## src/rtl/softmax_frame_sequencer.sv

```systemverilog
// Buffers one frame of elements while tracking its maximum, then replays
// the frame twice (sum pass, normalise pass) to a softmax datapath.
// Ports: clock_i/reset_n_i; start_i,len_i,abort_i frame control;
//   data_i/data_valid_i/data_ready_o load side;
//   data_o,max_o,data_valid_o/ready_i,pass_o,last_o replay side;
//   busy_o level, done_o end-of-frame pulse, err_o bad-length pulse.
module softmax_frame_sequencer #(
  parameter int DATA_SIZE = 32,
  parameter int MAX_LEN   = 16,
  parameter int LEN_W     = $clog2(MAX_LEN + 1)
) (
  input  logic                 clock_i,
  input  logic                 reset_n_i,
  input  logic                 start_i,
  input  logic [LEN_W-1:0]     len_i,
  input  logic                 abort_i,
  input  logic [DATA_SIZE-1:0] data_i,
  input  logic                 data_valid_i,
  output logic                 data_ready_o,
  output logic [DATA_SIZE-1:0] data_o,
  output logic [DATA_SIZE-1:0] max_o,
  output logic                 data_valid_o,
  input  logic                 ready_i,
  output logic                 pass_o,
  output logic                 last_o,
  output logic                 busy_o,
  output logic                 done_o,
  output logic                 err_o
);

  localparam int AW = (MAX_LEN > 1) ? $clog2(MAX_LEN) : 1;
  localparam logic [LEN_W-1:0] ONE = LEN_W'(1);

  typedef enum logic [1:0] {
    IDLE, LOAD, PASS0, PASS1
  } state_t;

  state_t               state_q, state_d;
  logic [LEN_W-1:0]     len_q, len_d;
  logic [LEN_W-1:0]     wr_cnt_q, wr_cnt_d;
  logic [LEN_W-1:0]     rd_idx_q, rd_idx_d;
  logic [DATA_SIZE-1:0] max_q, max_d;
  logic [DATA_SIZE-1:0] data_q, data_d;
  logic ready_q, ready_d;
  logic valid_q, valid_d;
  logic pass_q, pass_d;
  logic last_q, last_d;
  logic busy_q, busy_d;
  logic done_q, done_d;
  logic err_q, err_d;

  logic [DATA_SIZE-1:0] mem_q [MAX_LEN];

  logic             wr_fire;
  logic             rd_fire;
  logic [LEN_W-1:0] nxt_idx;
  logic [LEN_W-1:0] len_m1;

  assign wr_fire = ready_q & data_valid_i;
  assign rd_fire = valid_q & ready_i;
  assign nxt_idx = rd_idx_q + ONE;
  assign len_m1  = len_q - ONE;

  // Sign-magnitude ordering; any pair of zeros compares equal so
  // a held -0 is not displaced by +0 (and vice versa).
  function automatic logic gt(
    input logic [DATA_SIZE-1:0] a,
    input logic [DATA_SIZE-1:0] b
  );
    logic [DATA_SIZE-2:0] ma;
    logic [DATA_SIZE-2:0] mb;
    ma = a[DATA_SIZE-2:0];
    mb = b[DATA_SIZE-2:0];
    if (ma == '0 && mb == '0) return 1'b0;
    if (a[DATA_SIZE-1] != b[DATA_SIZE-1])
      return ~a[DATA_SIZE-1];
    if (!a[DATA_SIZE-1]) return ma > mb;
    return ma < mb;
  endfunction

  always_comb begin
    state_d  = state_q;
    len_d    = len_q;
    wr_cnt_d = wr_cnt_q;
    rd_idx_d = rd_idx_q;
    max_d    = max_q;
    data_d   = data_q;
    ready_d  = ready_q;
    valid_d  = valid_q;
    pass_d   = pass_q;
    last_d   = last_q;
    busy_d   = busy_q;
    done_d   = 1'b0;
    err_d    = 1'b0;
    if (abort_i) begin
      state_d = IDLE;
      ready_d = 1'b0;
      valid_d = 1'b0;
      pass_d  = 1'b0;
      last_d  = 1'b0;
      busy_d  = 1'b0;
    end else begin
      unique case (state_q)
        IDLE: begin
          if (start_i) begin
            if (len_i != '0 &&
                len_i <= LEN_W'(MAX_LEN)) begin
              len_d    = len_i;
              wr_cnt_d = '0;
              state_d  = LOAD;
              ready_d  = 1'b1;
              busy_d   = 1'b1;
            end else begin
              err_d = 1'b1;
            end
          end
        end
        LOAD: begin
          if (wr_fire) begin
            wr_cnt_d = wr_cnt_q + ONE;
            if (wr_cnt_q == '0 || gt(data_i, max_q))
              max_d = data_i;
            if (wr_cnt_q == len_m1) begin
              state_d  = PASS0;
              ready_d  = 1'b0;
              valid_d  = 1'b1;
              pass_d   = 1'b0;
              rd_idx_d = '0;
              last_d   = (len_q == ONE);
              // A one-element frame is still being written this cycle.
              data_d   = (wr_cnt_q == '0) ? data_i : mem_q[0];
            end
          end
        end
        PASS0, PASS1: begin
          if (rd_fire) begin
            if (last_q) begin
              if (state_q == PASS0) begin
                state_d  = PASS1;
                pass_d   = 1'b1;
                rd_idx_d = '0;
                data_d   = mem_q[0];
                last_d   = (len_q == ONE);
              end else begin
                state_d = IDLE;
                valid_d = 1'b0;
                pass_d  = 1'b0;
                last_d  = 1'b0;
                busy_d  = 1'b0;
                done_d  = 1'b1;
              end
            end else begin
              rd_idx_d = nxt_idx;
              data_d   = mem_q[nxt_idx[AW-1:0]];
              last_d   = (nxt_idx == len_m1);
            end
          end
        end
        default: state_d = IDLE;
      endcase
    end
  end

  always_ff @(posedge clock_i or negedge reset_n_i) begin
    if (!reset_n_i) begin
      state_q  <= IDLE;
      len_q    <= '0;
      wr_cnt_q <= '0;
      rd_idx_q <= '0;
      max_q    <= '0;
      data_q   <= '0;
      ready_q  <= 1'b0;
      valid_q  <= 1'b0;
      pass_q   <= 1'b0;
      last_q   <= 1'b0;
      busy_q   <= 1'b0;
      done_q   <= 1'b0;
      err_q    <= 1'b0;
    end else begin
      state_q  <= state_d;
      len_q    <= len_d;
      wr_cnt_q <= wr_cnt_d;
      rd_idx_q <= rd_idx_d;
      max_q    <= max_d;
      data_q   <= data_d;
      ready_q  <= ready_d;
      valid_q  <= valid_d;
      pass_q   <= pass_d;
      last_q   <= last_d;
      busy_q   <= busy_d;
      done_q   <= done_d;
      err_q    <= err_d;
    end
  end

  always_ff @(posedge clock_i) begin
    if (wr_fire && !abort_i)
      mem_q[wr_cnt_q[AW-1:0]] <= data_i;
  end

  assign data_ready_o = ready_q;
  assign data_o       = data_q;
  assign max_o        = max_q;
  assign data_valid_o = valid_q;
  assign pass_o       = pass_q;
  assign last_o       = last_q;
  assign busy_o       = busy_q;
  assign done_o       = done_q;
  assign err_o        = err_q;

endmodule

```

## config.mk

```make
export PLATFORM = ihp-sg13g2
export DESIGN_NAME = softmax_frame_sequencer
export DESIGN_NICKNAME = d
export VERILOG_FILES = /design/src/rtl/softmax_frame_sequencer.sv
export SDC_FILE = /design/constraint.sdc
export NUM_CORES = 1
export LEC_CHECK = 0
export ABC_AREA = 1
export CORE_MARGIN = 22
export CORE_UTILIZATION = 55
export DETAILED_ROUTE_END_ITERATION = 10
export DONT_BUFFER_PORTS = 1
export PLACE_DENSITY = 0.78
export SYNTH_ARGS = -nofsm -noshare
export SYNTH_HDL_FRONTEND = slang
export SYNTH_SLANG_ARGS = --single-unit
```

## constraint.sdc

```tcl
create_clock -name clock_i -period 1.7 [get_ports clock_i]
set_input_delay 0.34 -clock clock_i [delete_from_list [all_inputs] [get_ports clock_i]]
set_output_delay 0.34 -clock clock_i [all_outputs]
set_load 0.01 [all_outputs]
```

Yosys cells after proc, flatten, opt, wreduce, memory -nomap -nowiden
Memory sizes are Yosys's and may differ from the RTL's.
Index checks and enable logic that the tools add are counted.
Widths: inputs -> output; s select.

storage, ports and cells
  register bits = 88
  memory bits (writable) = 512
  input bits = 43
  output and inout port bits = 71
  word-level logic and storage cells = 158
  memories kept = 1

cells by class
  $add $sub $neg = 3
  magnitude comparators = 3
  equal/unequal tests = 20
  muxes and demuxes = 88
  bitwise logic cells = 4
  reductions and logical operators = 26

memories
  name   words  bits a word  read ports  clocked after memory_dff  write ports  RTL line  RTL
  mem_q  16     32           2           0                         1            52        logic [DATA_SIZE-1:0] mem_q [MAX_LEN];

operators with widths
  cell                 number
  $mux 32              6
  $pmux 32 s2          1
  $logic_not 31->1     2
  $mux 1               57
  $mux 5               8
  $gt 31x31->1         1
  $lt 31x31->1         1
  $ne 3x3->1 const B   8
  $reduce_and 6->1     4
  $pmux 5 s2           2
  $mux 2               8
  $reduce_and 5->1     3
  $reduce_and 4->1     3
  $add 5x1->5 const B  2
  $eq 5x5->1           2
  $ne 2x2->1 const B   5
  $pmux 1 s2           5
  $reduce_bool 3->1    3
  $pmux 2 s3           1
  $eq 5x1->1 const B   1
  $le 5x5->1 const B   1
  $logic_not 5->1      1
  $reduce_bool 5->1    1
  $sub 5x1->5 const B  1
  other kinds (11)     17

Depth between registers and ports, before layout
Gate-level depths: netlist of run 1.

  word-level depth = 23
  mapped depth = 25
  gate-level depth less buffers = 22

Least setup slack after synthesis of run 1
OpenSTA, ideal clock, no wires.

  path type = input to register
  from = in data_i[25]
  to = reg max_q[27] (netlist: max_o[27])
  setup time = 0.118 ns
  arrival time = 1.578 ns
  data required time = 1.582 ns
  slack = 0.004 ns
  cell stages on the path = 22
  cells stage by stage = buf_8 inv_8 o21ai_1 nor3_2 nand3_1 nor2b_2 inv_2 nor3_2 nand2_2 nand2_2 nand2_2 nand2_2 nand2_2 nand2_2 nand2_2 nand2_2 buf_8 nand2_2 buf_8 buf_16 nand2_2 nand2_2

on the way
  longest elaborated chain between the ends = 12

ends and longest elaborated chain
  what                                                                  RTL line  RTL
  from (decl)                                                           17        input logic [DATA_SIZE-1:0] data_i,
  parallel branches: the longest is 6 deep, another holds $gt 31x31->1  --
  $mux 1 (*)                                                            75        if (a[DATA_SIZE-1] != b[DATA_SIZE-1])
  $mux 1 (*)                                                            119       if (wr_fire) begin
  $mux 1 (*)                                                            103       unique case (state_q)
  $mux 1 (*)                                                            95        if (abort_i) begin
  $logic_or 1x1->1 (*)                                                  121       if (wr_cnt_q == '0 || gt(data_i, max_q))
  $reduce_and 4->1 (no source line) (*)                                 --
  to (signal assigned)                                                  184       max_q <= max_d;
  to (decl)                                                             42        logic [DATA_SIZE-1:0] max_q, max_d;

Mark *: on every way between the ends. The select of a mux whose other input is x is not followed.
A chain may end at the register's enable or synchronous reset.

Worst setup path in the final report of run 1
  from = reg max_q[26] (netlist: max_o[26])
  to = reg max_q[15] (netlist: max_o[15])

on the way
  longest elaborated chain between the ends = 12

ends and longest elaborated chain
  what                                                                  RTL line
  parallel branches: the longest is 6 deep, another holds $gt 31x31->1  --
  $mux 1 (*)                                                            75
  $mux 1 (*)                                                            119
  $mux 1 (*)                                                            103
  $mux 1 (*)                                                            95
  $logic_or 1x1->1 (*)                                                  121
  $reduce_and 4->1 (no source line) (*)                                 --

Marks and branches as above.

==> results of run 1 <==
-- sequential cells by signal, indices dropped and copies added (netlist names) --
signal,flops
mem_q,512
data_o,32
max_o,32
len_q,5
rd_idx_q,5
wr_cnt_q,5
state_q,2
busy_o,1
data_ready_o,1
data_valid_o,1
done_o,1
err_o,1
last_o,1
pass_o,1
-- power by group through the flow --
stage               clock network, mW  logic [mW]  registers, mW
detailed placement                  0        9.53           23.5
global route                     13.0        11.5           23.6
floorplan                           0        5.30           23.1
finish                           12.6        10.8           23.4
CTS                              12.5        9.78           23.4
global placement                    0        9.38           23.5
-- cell families (layout without fill, tap and decap cells) --
kind of cell              count (synthesis)  in the layout  share of synthesized area
buffers and inverters                   388            798                     0.0673
xor gates and xnor gates                 15             15                    0.00425
muxes                                     4              4                    0.00142
AOI/OAI and AO/OA                       871            871                      0.163
and+or+nand+nor                        1186           1186                      0.190
DFF                                     600            600                      0.574
other                                     1            512                   0.000142
-- cell usage in the layout, fill, tap and decap left out, drive strengths merged --
master	Yosys	layout
nand4	57	57
nand2	776	776
xor2	3	3
mux2	4	4
inv	91	91
o21ai	550	550
a22oi	210	210
tiehi	1	512
dfrbpq	600	600
a21o	2	2
a21oi	95	95
nand3b	4	4
nand2b	8	8
nor3	13	13
and3	21	21
buf	297	707
xnor2	12	12
nor4	18	18
nand3	160	160
a221oi	14	14
nor2b	5	5
and2	29	29
nor2	95	95
-- worst max-delay path: cells and delay by family, from the launching register on --
| kind | cells | cell delay [ns] |
|---|---|---|
| buffers and inverters | 4 | 0.32 |
| AO/OA/AOI/OAI | 1 | 0.07 |
| AND/OR/NAND/NOR | 16 | 1.02 |
| flip-flops | 1 | 0.19 |
-- worst min-delay path by stage --
stage / slack, ns / depth (start not counted) / start / end
final: 0.1 / 2 / data_i[25] / mem_q[0][25]
after global routing: 0.02 / 2 / len_i[4] / len_q[4]
after floorplan: 0.27 / 2 / mem_q[10][12] / mem_q[10][12]
after global placement: 0.28 / 2 / mem_q[15][1] / mem_q[15][1]
after detailed placement: 0.28 / 2 / mem_q[6][10] / mem_q[6][10]
after CTS: 0.03 / 2 / data_i[9] / mem_q[0][9]
-- repair_timing --
item,in CTS,in global routing
hold endpoints to repair,0,0
setup buffers,4,22
gates resized for setup,18,110
endpoints found under the setup margin,45,102
pin swaps,8,52
-- final cells by class --
type / instances / share of cell area
sequential: 600 / 0.464
multi-input combinational: 2076 / 0.293
timing repair buffer: 610 / 0.105
clock buffer: 97 / 0.0694
tie: 512 / 0.0586
inverter: 91 / 0.0106
-- routing by layer --
metal   vias up  GRT usage
Metal4       21    0.00902
Metal1    12335          -
Metal5        -  0.0000837
Metal3     1208      0.218
Metal2    11868      0.302
==> results by group, run 1 <==
Clock tree
  – Clock buffer depth: 3
  – H-tree lvl count: 4
  – CTS Buf Count: 92
  – Worst-skew pair later-pin latency: 0.34 ns
  – Post-CTS Hold Buffers: 0
  – Worst-path clk slew: 0.03 ns
  – Root Driver: buf_16
  – CTS tree: done
  – Clock sink count: 600

Global route
  – Initial antenna violation count: 0
  – Total GRT Usage: 0.130
  – First-pass GRT wire length: approximately 180 mm
  – Congestion Overflow GR: 0
  – Vias in the first global route: ~24000
  – Largest net degree at the start of global routing: 89

Setup path
  – Crit path capture type: flip-flop
  – Worst R2R Path Depth: 21
  – FF-to-FF setup slack: -0.01 ns
  – R2R Path End: max_o[15]
  – Critical-path top delay cell: dfrbpq_2
  – Crit Path Class: flip-flop to flip-flop
  – Worst-path fanout max: 4
  – Worst R2R Start: max_o[26]
  – Cell Chain, Critical Path: inv_1 -> nand2_1 -> o21ai_1 -> nor3_2 -> nand3_1 -> nor2b_2 -> inv_2 -> nor3_2 -> nand2_2 -> nand2_2 -> nand2_2 -> nand2_2 -> nand2_2 -> nand2_2 -> nand2_2 -> nand2_2 -> nand2_2 -> buf_8 -> buf_8 -> nand2_2 -> nand2_2
  – CP Capture Point: max_o[15]
  – Critical Path AT: between 1.5 and 2 ns
  – Critical Path RT: 1.93 ns
  – Max incr delay on CP: around 0.19 ns
  – CP Launch Type: flip-flop
  – Most used cell, CP: nand2_2
  – Crit path from: max_o[26]

Finish
  – Final Non-Filler Cells: 3986
  – Final Util: 0.688
  – Area of the multi-input gates: about 19000 um^2
  – Layout Nets: 4026
  – Register Area: 29400 um^2
  – N_diodes: 0
  – Area grow syn2layout: 23.7%
  – FILL cells: 4145
  – Design area: about 63000 um^2
  – Share of cells above drive strength 1: 0.128

Logic synthesis
  – Synth Warn #: 1
  – Post-synth top area share: 0.574
  – Syn avg cell area: ~17 um^2
  – Synth cell count leaders: 700 x nand2_1, 600 x dfrbpq_1, 550 x o21ai_1
  – Top-count cell post-synth: nand2_1
  – Synth Flop Type: dfrbpq_1
  – Post-Synthesis Cells: ~3000
  – Synth unique cells: 36
  – Sequential area share after synthesis: 0.574
  – Yosys reg bits: 600
  – Mapped cell area: 51200 um^2
  – Synth top area cells: dfrbpq_1 57%, nand2_1 9.9%, o21ai_1 9.7%, a22oi_1 4.4%, buf_1 3.0%
  – Synth area leader: dfrbpq_1

Route
  – DR iter-0 viols: between 1500 and 2000
  – DR WL/cell: 31.4 um
  – Vias: 25432
  – Drt pass-1 iters: 5
  – Metal4 WL: 8.74 mm
  – Wire length on Metal3: approximately 58 mm
  – Metal2 Wirelength: 58.5 mm
  – Routed Antenna Nets: 0
  – Max layer used: Metal5
  – DRC Markers: 0
  – Vias per inst: 6.38
  – Post-Route WL: 125 mm

Placed design
  – Placer Congestion: about 0.53
  – Place WS: -0.197 ns
  – Dpl cell area: 57900 um^2
  – IO buf count: 0
  – Placed wire-length estimate: 93.6 mm
  – Placed instance count: 3864

STA
  – Final setup margin: -0.0107 ns
  – Worst-Margin Slew: 0.349 ns
  – FMAX: 585 MHz
  – Period utilization: 1.01
  – Setup_tns: -0.0336 ns
  – Max-slew headroom: 0.861
  – Final setup violation count: 6
  – Final Skew: slightly below 0.02 ns
  – Unrepaired setup endpoints after global routing: yes
  – Worst hold slack: approximately 0.10 ns
  – Pins over their fanout limit: 1
  – Final slew viol count: 0
  – Fin. Hold Viols: 0
  – Tmin final: 1.71 ns

Die
  – Die height: between 300 and 400 um
  – N_taps: 0
  – FP Rows: 80
  – Initial core utilization: 0.556
  – Die ar.: around 120000 um^2
  – # IOs: 114
  – Core area: 92200 um^2
  – Die Width: 349 um

Power and ir drop
  – Peak supply drop: 16.5 mV
  – Switching share of power: 0.255
  – Leak: 2250 nW
  – Combinational share of power: 0.230
  – Net Sw Power: 11.9 mW
  – Part of the power in registers: 0.501
  – Clock power share: 0.268
  – Internal Power: 34.8 mW
  – Power per cell area: 738 nW/um^2
  – Tot Pwr: between 40 and 50 mW

Status
  – Failing checks: fanout limit, setup timing
  – Status: finished, violations left

Min path
  – Hold crit path type: input port to flip-flop

Flow run
  – Max-cap viol count: 0
Note: power is estimated with default switching activity, not from simulation.
==> inputs of run 2 (changes only) <==
--- a/config.mk
+++ b/config.mk
@@ -10,6 +10,7 @@
 export CORE_UTILIZATION = 55
 export DETAILED_ROUTE_END_ITERATION = 10
 export DONT_BUFFER_PORTS = 1
+export GPL_TIMING_DRIVEN = 0
 export PLACE_DENSITY = 0.78
 export SYNTH_ARGS = -nofsm -noshare
 export SYNTH_HDL_FRONTEND = slang
==> run 2 against run 1 <==
Hold slack improved by 0.010 ns. Die area did not move. Setup slack got worse by 0.48 ns. Utilization rose by 1.8 points. The flow still finishes with violations (fanout limit, setup timing). Clock skew shrank 0.0058 ns. Via count is 10% higher. Largest power group unchanged. Register-to-register slack worse by 0.48 ns. Final cell count is 1.8% higher. Total power rose by 6.7%.
==> results by group, run 2 (synthesis gave the netlist of run 1 again) <==
Clock tree
  – Clock buffer depth: 3 (unchanged)
  – Post-CTS Hold Buffers: 0 (unchanged)
  – Worst-skew pair later-pin latency: 0.34 ns (about the same)
  – CTS tree: done
  – H-tree lvl count: 4 (unchanged)
  – CTS Buf Count: 92 (unchanged)
  – Clock sink count: 600 (unchanged)
  – Worst-path clk slew: 0.03 ns (about the same)
  – Root Driver: buf_16

Die
  – Core area: 92200 um^2 (unchanged)
  – N_taps: 0 (unchanged)
  – # IOs: 114 (unchanged)
  – FP Rows: 80 (unchanged)
  – Die height: 349 um (unchanged)
  – Initial core utilization: 0.556 (unchanged)
  – Die Width: 349 um (unchanged)
  – Die ar.: 122000 um^2 (unchanged)

STA
  – Final slew viol count: 0 (unchanged)
  – Fin. Hold Viols: 0 (unchanged)
  – Tmin final: 2.19 ns (+0.478 ns)
  – FMAX: 457 MHz (-22%)
  – Final Skew: 0.0137 ns (-0.00579 ns)
  – Final setup violation count: 69 (+63)
  – Pins over their fanout limit: 1 (unchanged)
  – Final setup margin: -0.489 ns (-0.478 ns)
  – Unrepaired setup endpoints after global routing: yes
  – Max-slew headroom: 0.748 (-0.113)
  – Setup_tns: -14.22 ns (-14.19 ns)
  – Period utilization: 1.29 (+0.281)
  – Worst hold slack: 0.110 ns (+0.00999 ns)
  – Worst-Margin Slew: 0.631 ns (+0.282 ns)

Route
  – Drt pass-1 iters: 6 (+1)
  – Post-Route WL: 165 mm (+32%)
  – Wire length on Metal3: 70.8 mm (+22%)
  – Vias: 28094 (+10%)
  – Vias per inst: 6.92 (+8.5%)
  – Max layer used: Metal5
  – Metal2 Wirelength: 65.8 mm (+13%)
  – DR WL/cell: 40.7 um (+30%)
  – DRC Markers: 0 (unchanged)
  – DR iter-0 viols: 3264 (+81%)
  – Routed Antenna Nets: 0 (unchanged)
  – Metal4 WL: 26.0 mm (+200%)

Finish
  – Area grow syn2layout: 26.9%
  – Most frequent cells in the layout: 687 x nand2_1, 582 x dfrbpq_1, 550 x o21ai_1, 512 x tiehi, 357 x buf_1
  – Max reg flops: 512 (unchanged)
  – Register Area: 29400 um^2 (about the same)
  – Share of cells above drive strength 1: 0.150 (+0.0218)
  – Layout Nets: 4099 (+1.8%)
  – Most common cell after layout, fill and taps aside: nand2_1
  – FILL cells: 3892 (-6.1%)
  – Area of the multi-input gates: 18500 um^2 (about the same)
  – N_diodes: 0 (unchanged)
  – Design area: 65000 um^2 (+2.6%)

Global route
  – Vias in the first global route: 26069 (+6.5%)
  – Congestion Overflow GR: 0 (unchanged)
  – Initial antenna violation count: 0 (unchanged)
  – Total GRT Usage: 0.169 (+0.0393)
  – First-pass GRT wire length: 226 mm (+23%)
  – Largest net degree at the start of global routing: 89 (unchanged)

Placed design
  – Placer Congestion: 0.532 (+0.53%)
  – IO buf count: 0 (unchanged)
  – Dpl cell area: 56800 um^2 (-2.0%)
  – Placed wire-length estimate: 119 mm (+27%)

Power and ir drop
  – Switching share of power: 0.283 (+0.0283)
  – Peak supply drop: 19.6 mV (+19%)
  – Power per cell area: 767 nW/um^2 (+4.0%)
  – Part of the power in registers: 0.471 (-0.030)
  – Clock power share: 0.255 (-0.013)
  – Leak: 2210 nW (-1.4%)
  – Combinational share of power: 0.274 (+0.044)
  – Net Sw Power: 14.1 mW (+19%)
  – Internal Power: 35.8 mW (+2.6%)

Setup path
  – Cell Chain, Critical Path: buf_1 -> nand2_2 -> nor2_2 -> buf_1 -> xnor2_1 -> buf_4 -> buf_16 -> nand3_1 -> o21ai_1 -> a21oi_1 -> a221oi_1 -> a21oi_1
  – Crit path capture type: flip-flop
  – Max incr delay on CP: 0.51 ns (+0.32 ns)
  – Worst R2R Start: rd_idx_q[1]
  – CP Launch Type: flip-flop
  – Delay-heaviest family, CP: compound AO/OA/AOI/OAI gates
  – Critical Path RT: 1.88 ns (-0.05 ns)
  – Critical-path top delay cell: a221oi_1
  – Worst R2R Path Depth: 12 (-43%)
  – R2R Path End: data_o[4]
  – Worst-path fanout max: 4 (unchanged)
  – Crit Path Class: flip-flop to flip-flop
  – FF-to-FF setup slack: -0.49 ns (-0.48 ns)
  – Crit path buf inv count: 4 (unchanged)
  – Critical Path AT: 2.37 ns (+0.43 ns)

Flow run
  – Max-cap viol count: 0 (unchanged)

Min path
  – Hold crit path type: input port to async pin

Status
  – Failing checks: fanout limit, setup timing
  – Status: finished, violations left
==> run 2: repair_timing <==
item / in CTS / in global routing
pin swaps: 71 / 81
setup buffers: 129 / 42
setup endpoints to repair: 511 / 446
resized for setup: 406 / 149
==> run 2: final cells by class <==
cell class / count / share of cell area
Inverter: 91 / 0.0107
Buffer: 289 / 0.0491
Timing Repair Buffer: 394 / 0.0778
Tie cell: 512 / 0.0571
Clock buffer: 97 / 0.0677
Sequential cell: 600 / 0.452
Multi-Input combinational cell: 2076 / 0.285
==> run 2: metrics by stage <==
| step | utilization | setup slack [ns] | std cells | power (mW) |
|---|---|---|---|---|
| 5_1_grt | 0.706 | -0.562 | 4059 | 50.8 |
| 4_1_cts | 0.695 | -0.305 | 4040 | 48.0 |
| 3_5_place_dp | 0.616 | -1.08 | 3828 | 33.4 |
| 3_3_place_gp | 0.596 | -0.664 | 3576 | 32.5 |
| 2_1_floorplan | - | 0.00385 | 3576 | 28.4 |
| 6_report | 0.706 | -0.489 | 4059 | 49.9 |
==> run 2: how the worst max path moves through the flow <==
stage	from	endpoint	slack, ns	cells past startpoint
5_1_grt	rd_idx_q[1]	rd_idx_q[1]	-0.56	26
6_report	rd_idx_q[1]	data_o[4]	-0.49	12
3_3_place_gp	rd_idx_q[0]	data_o[4]	-0.66	12
4_1_cts	rd_idx_q[1]	data_o[4]	-0.30	12
2_1_floorplan	data_i[25]	max_o[27]	0.004	22
3_5_place_dp	rd_idx_q[2]	data_o[13]	-1.08	12
==> run 2: power groups by stage <==
stage               clock network, mW  registers [mW]  logic, mW
finish                           12.7            23.5       13.7
floorplan                           0            23.1       5.30
CTS                              12.5            23.4       12.0
global placement                    0            23.5       8.96
detailed placement                  0            23.5       9.82
global route                     13.0            23.6       14.1
==> run 2: per-layer routing <==
metal | global-route usage | vias to the layer above
Metal4 | 0.0458 | 206
Metal3 | 0.262 | 2437
Metal5 | 0.00784 | -
Metal1 | - | 12468
Metal2 | 0.376 | 12983
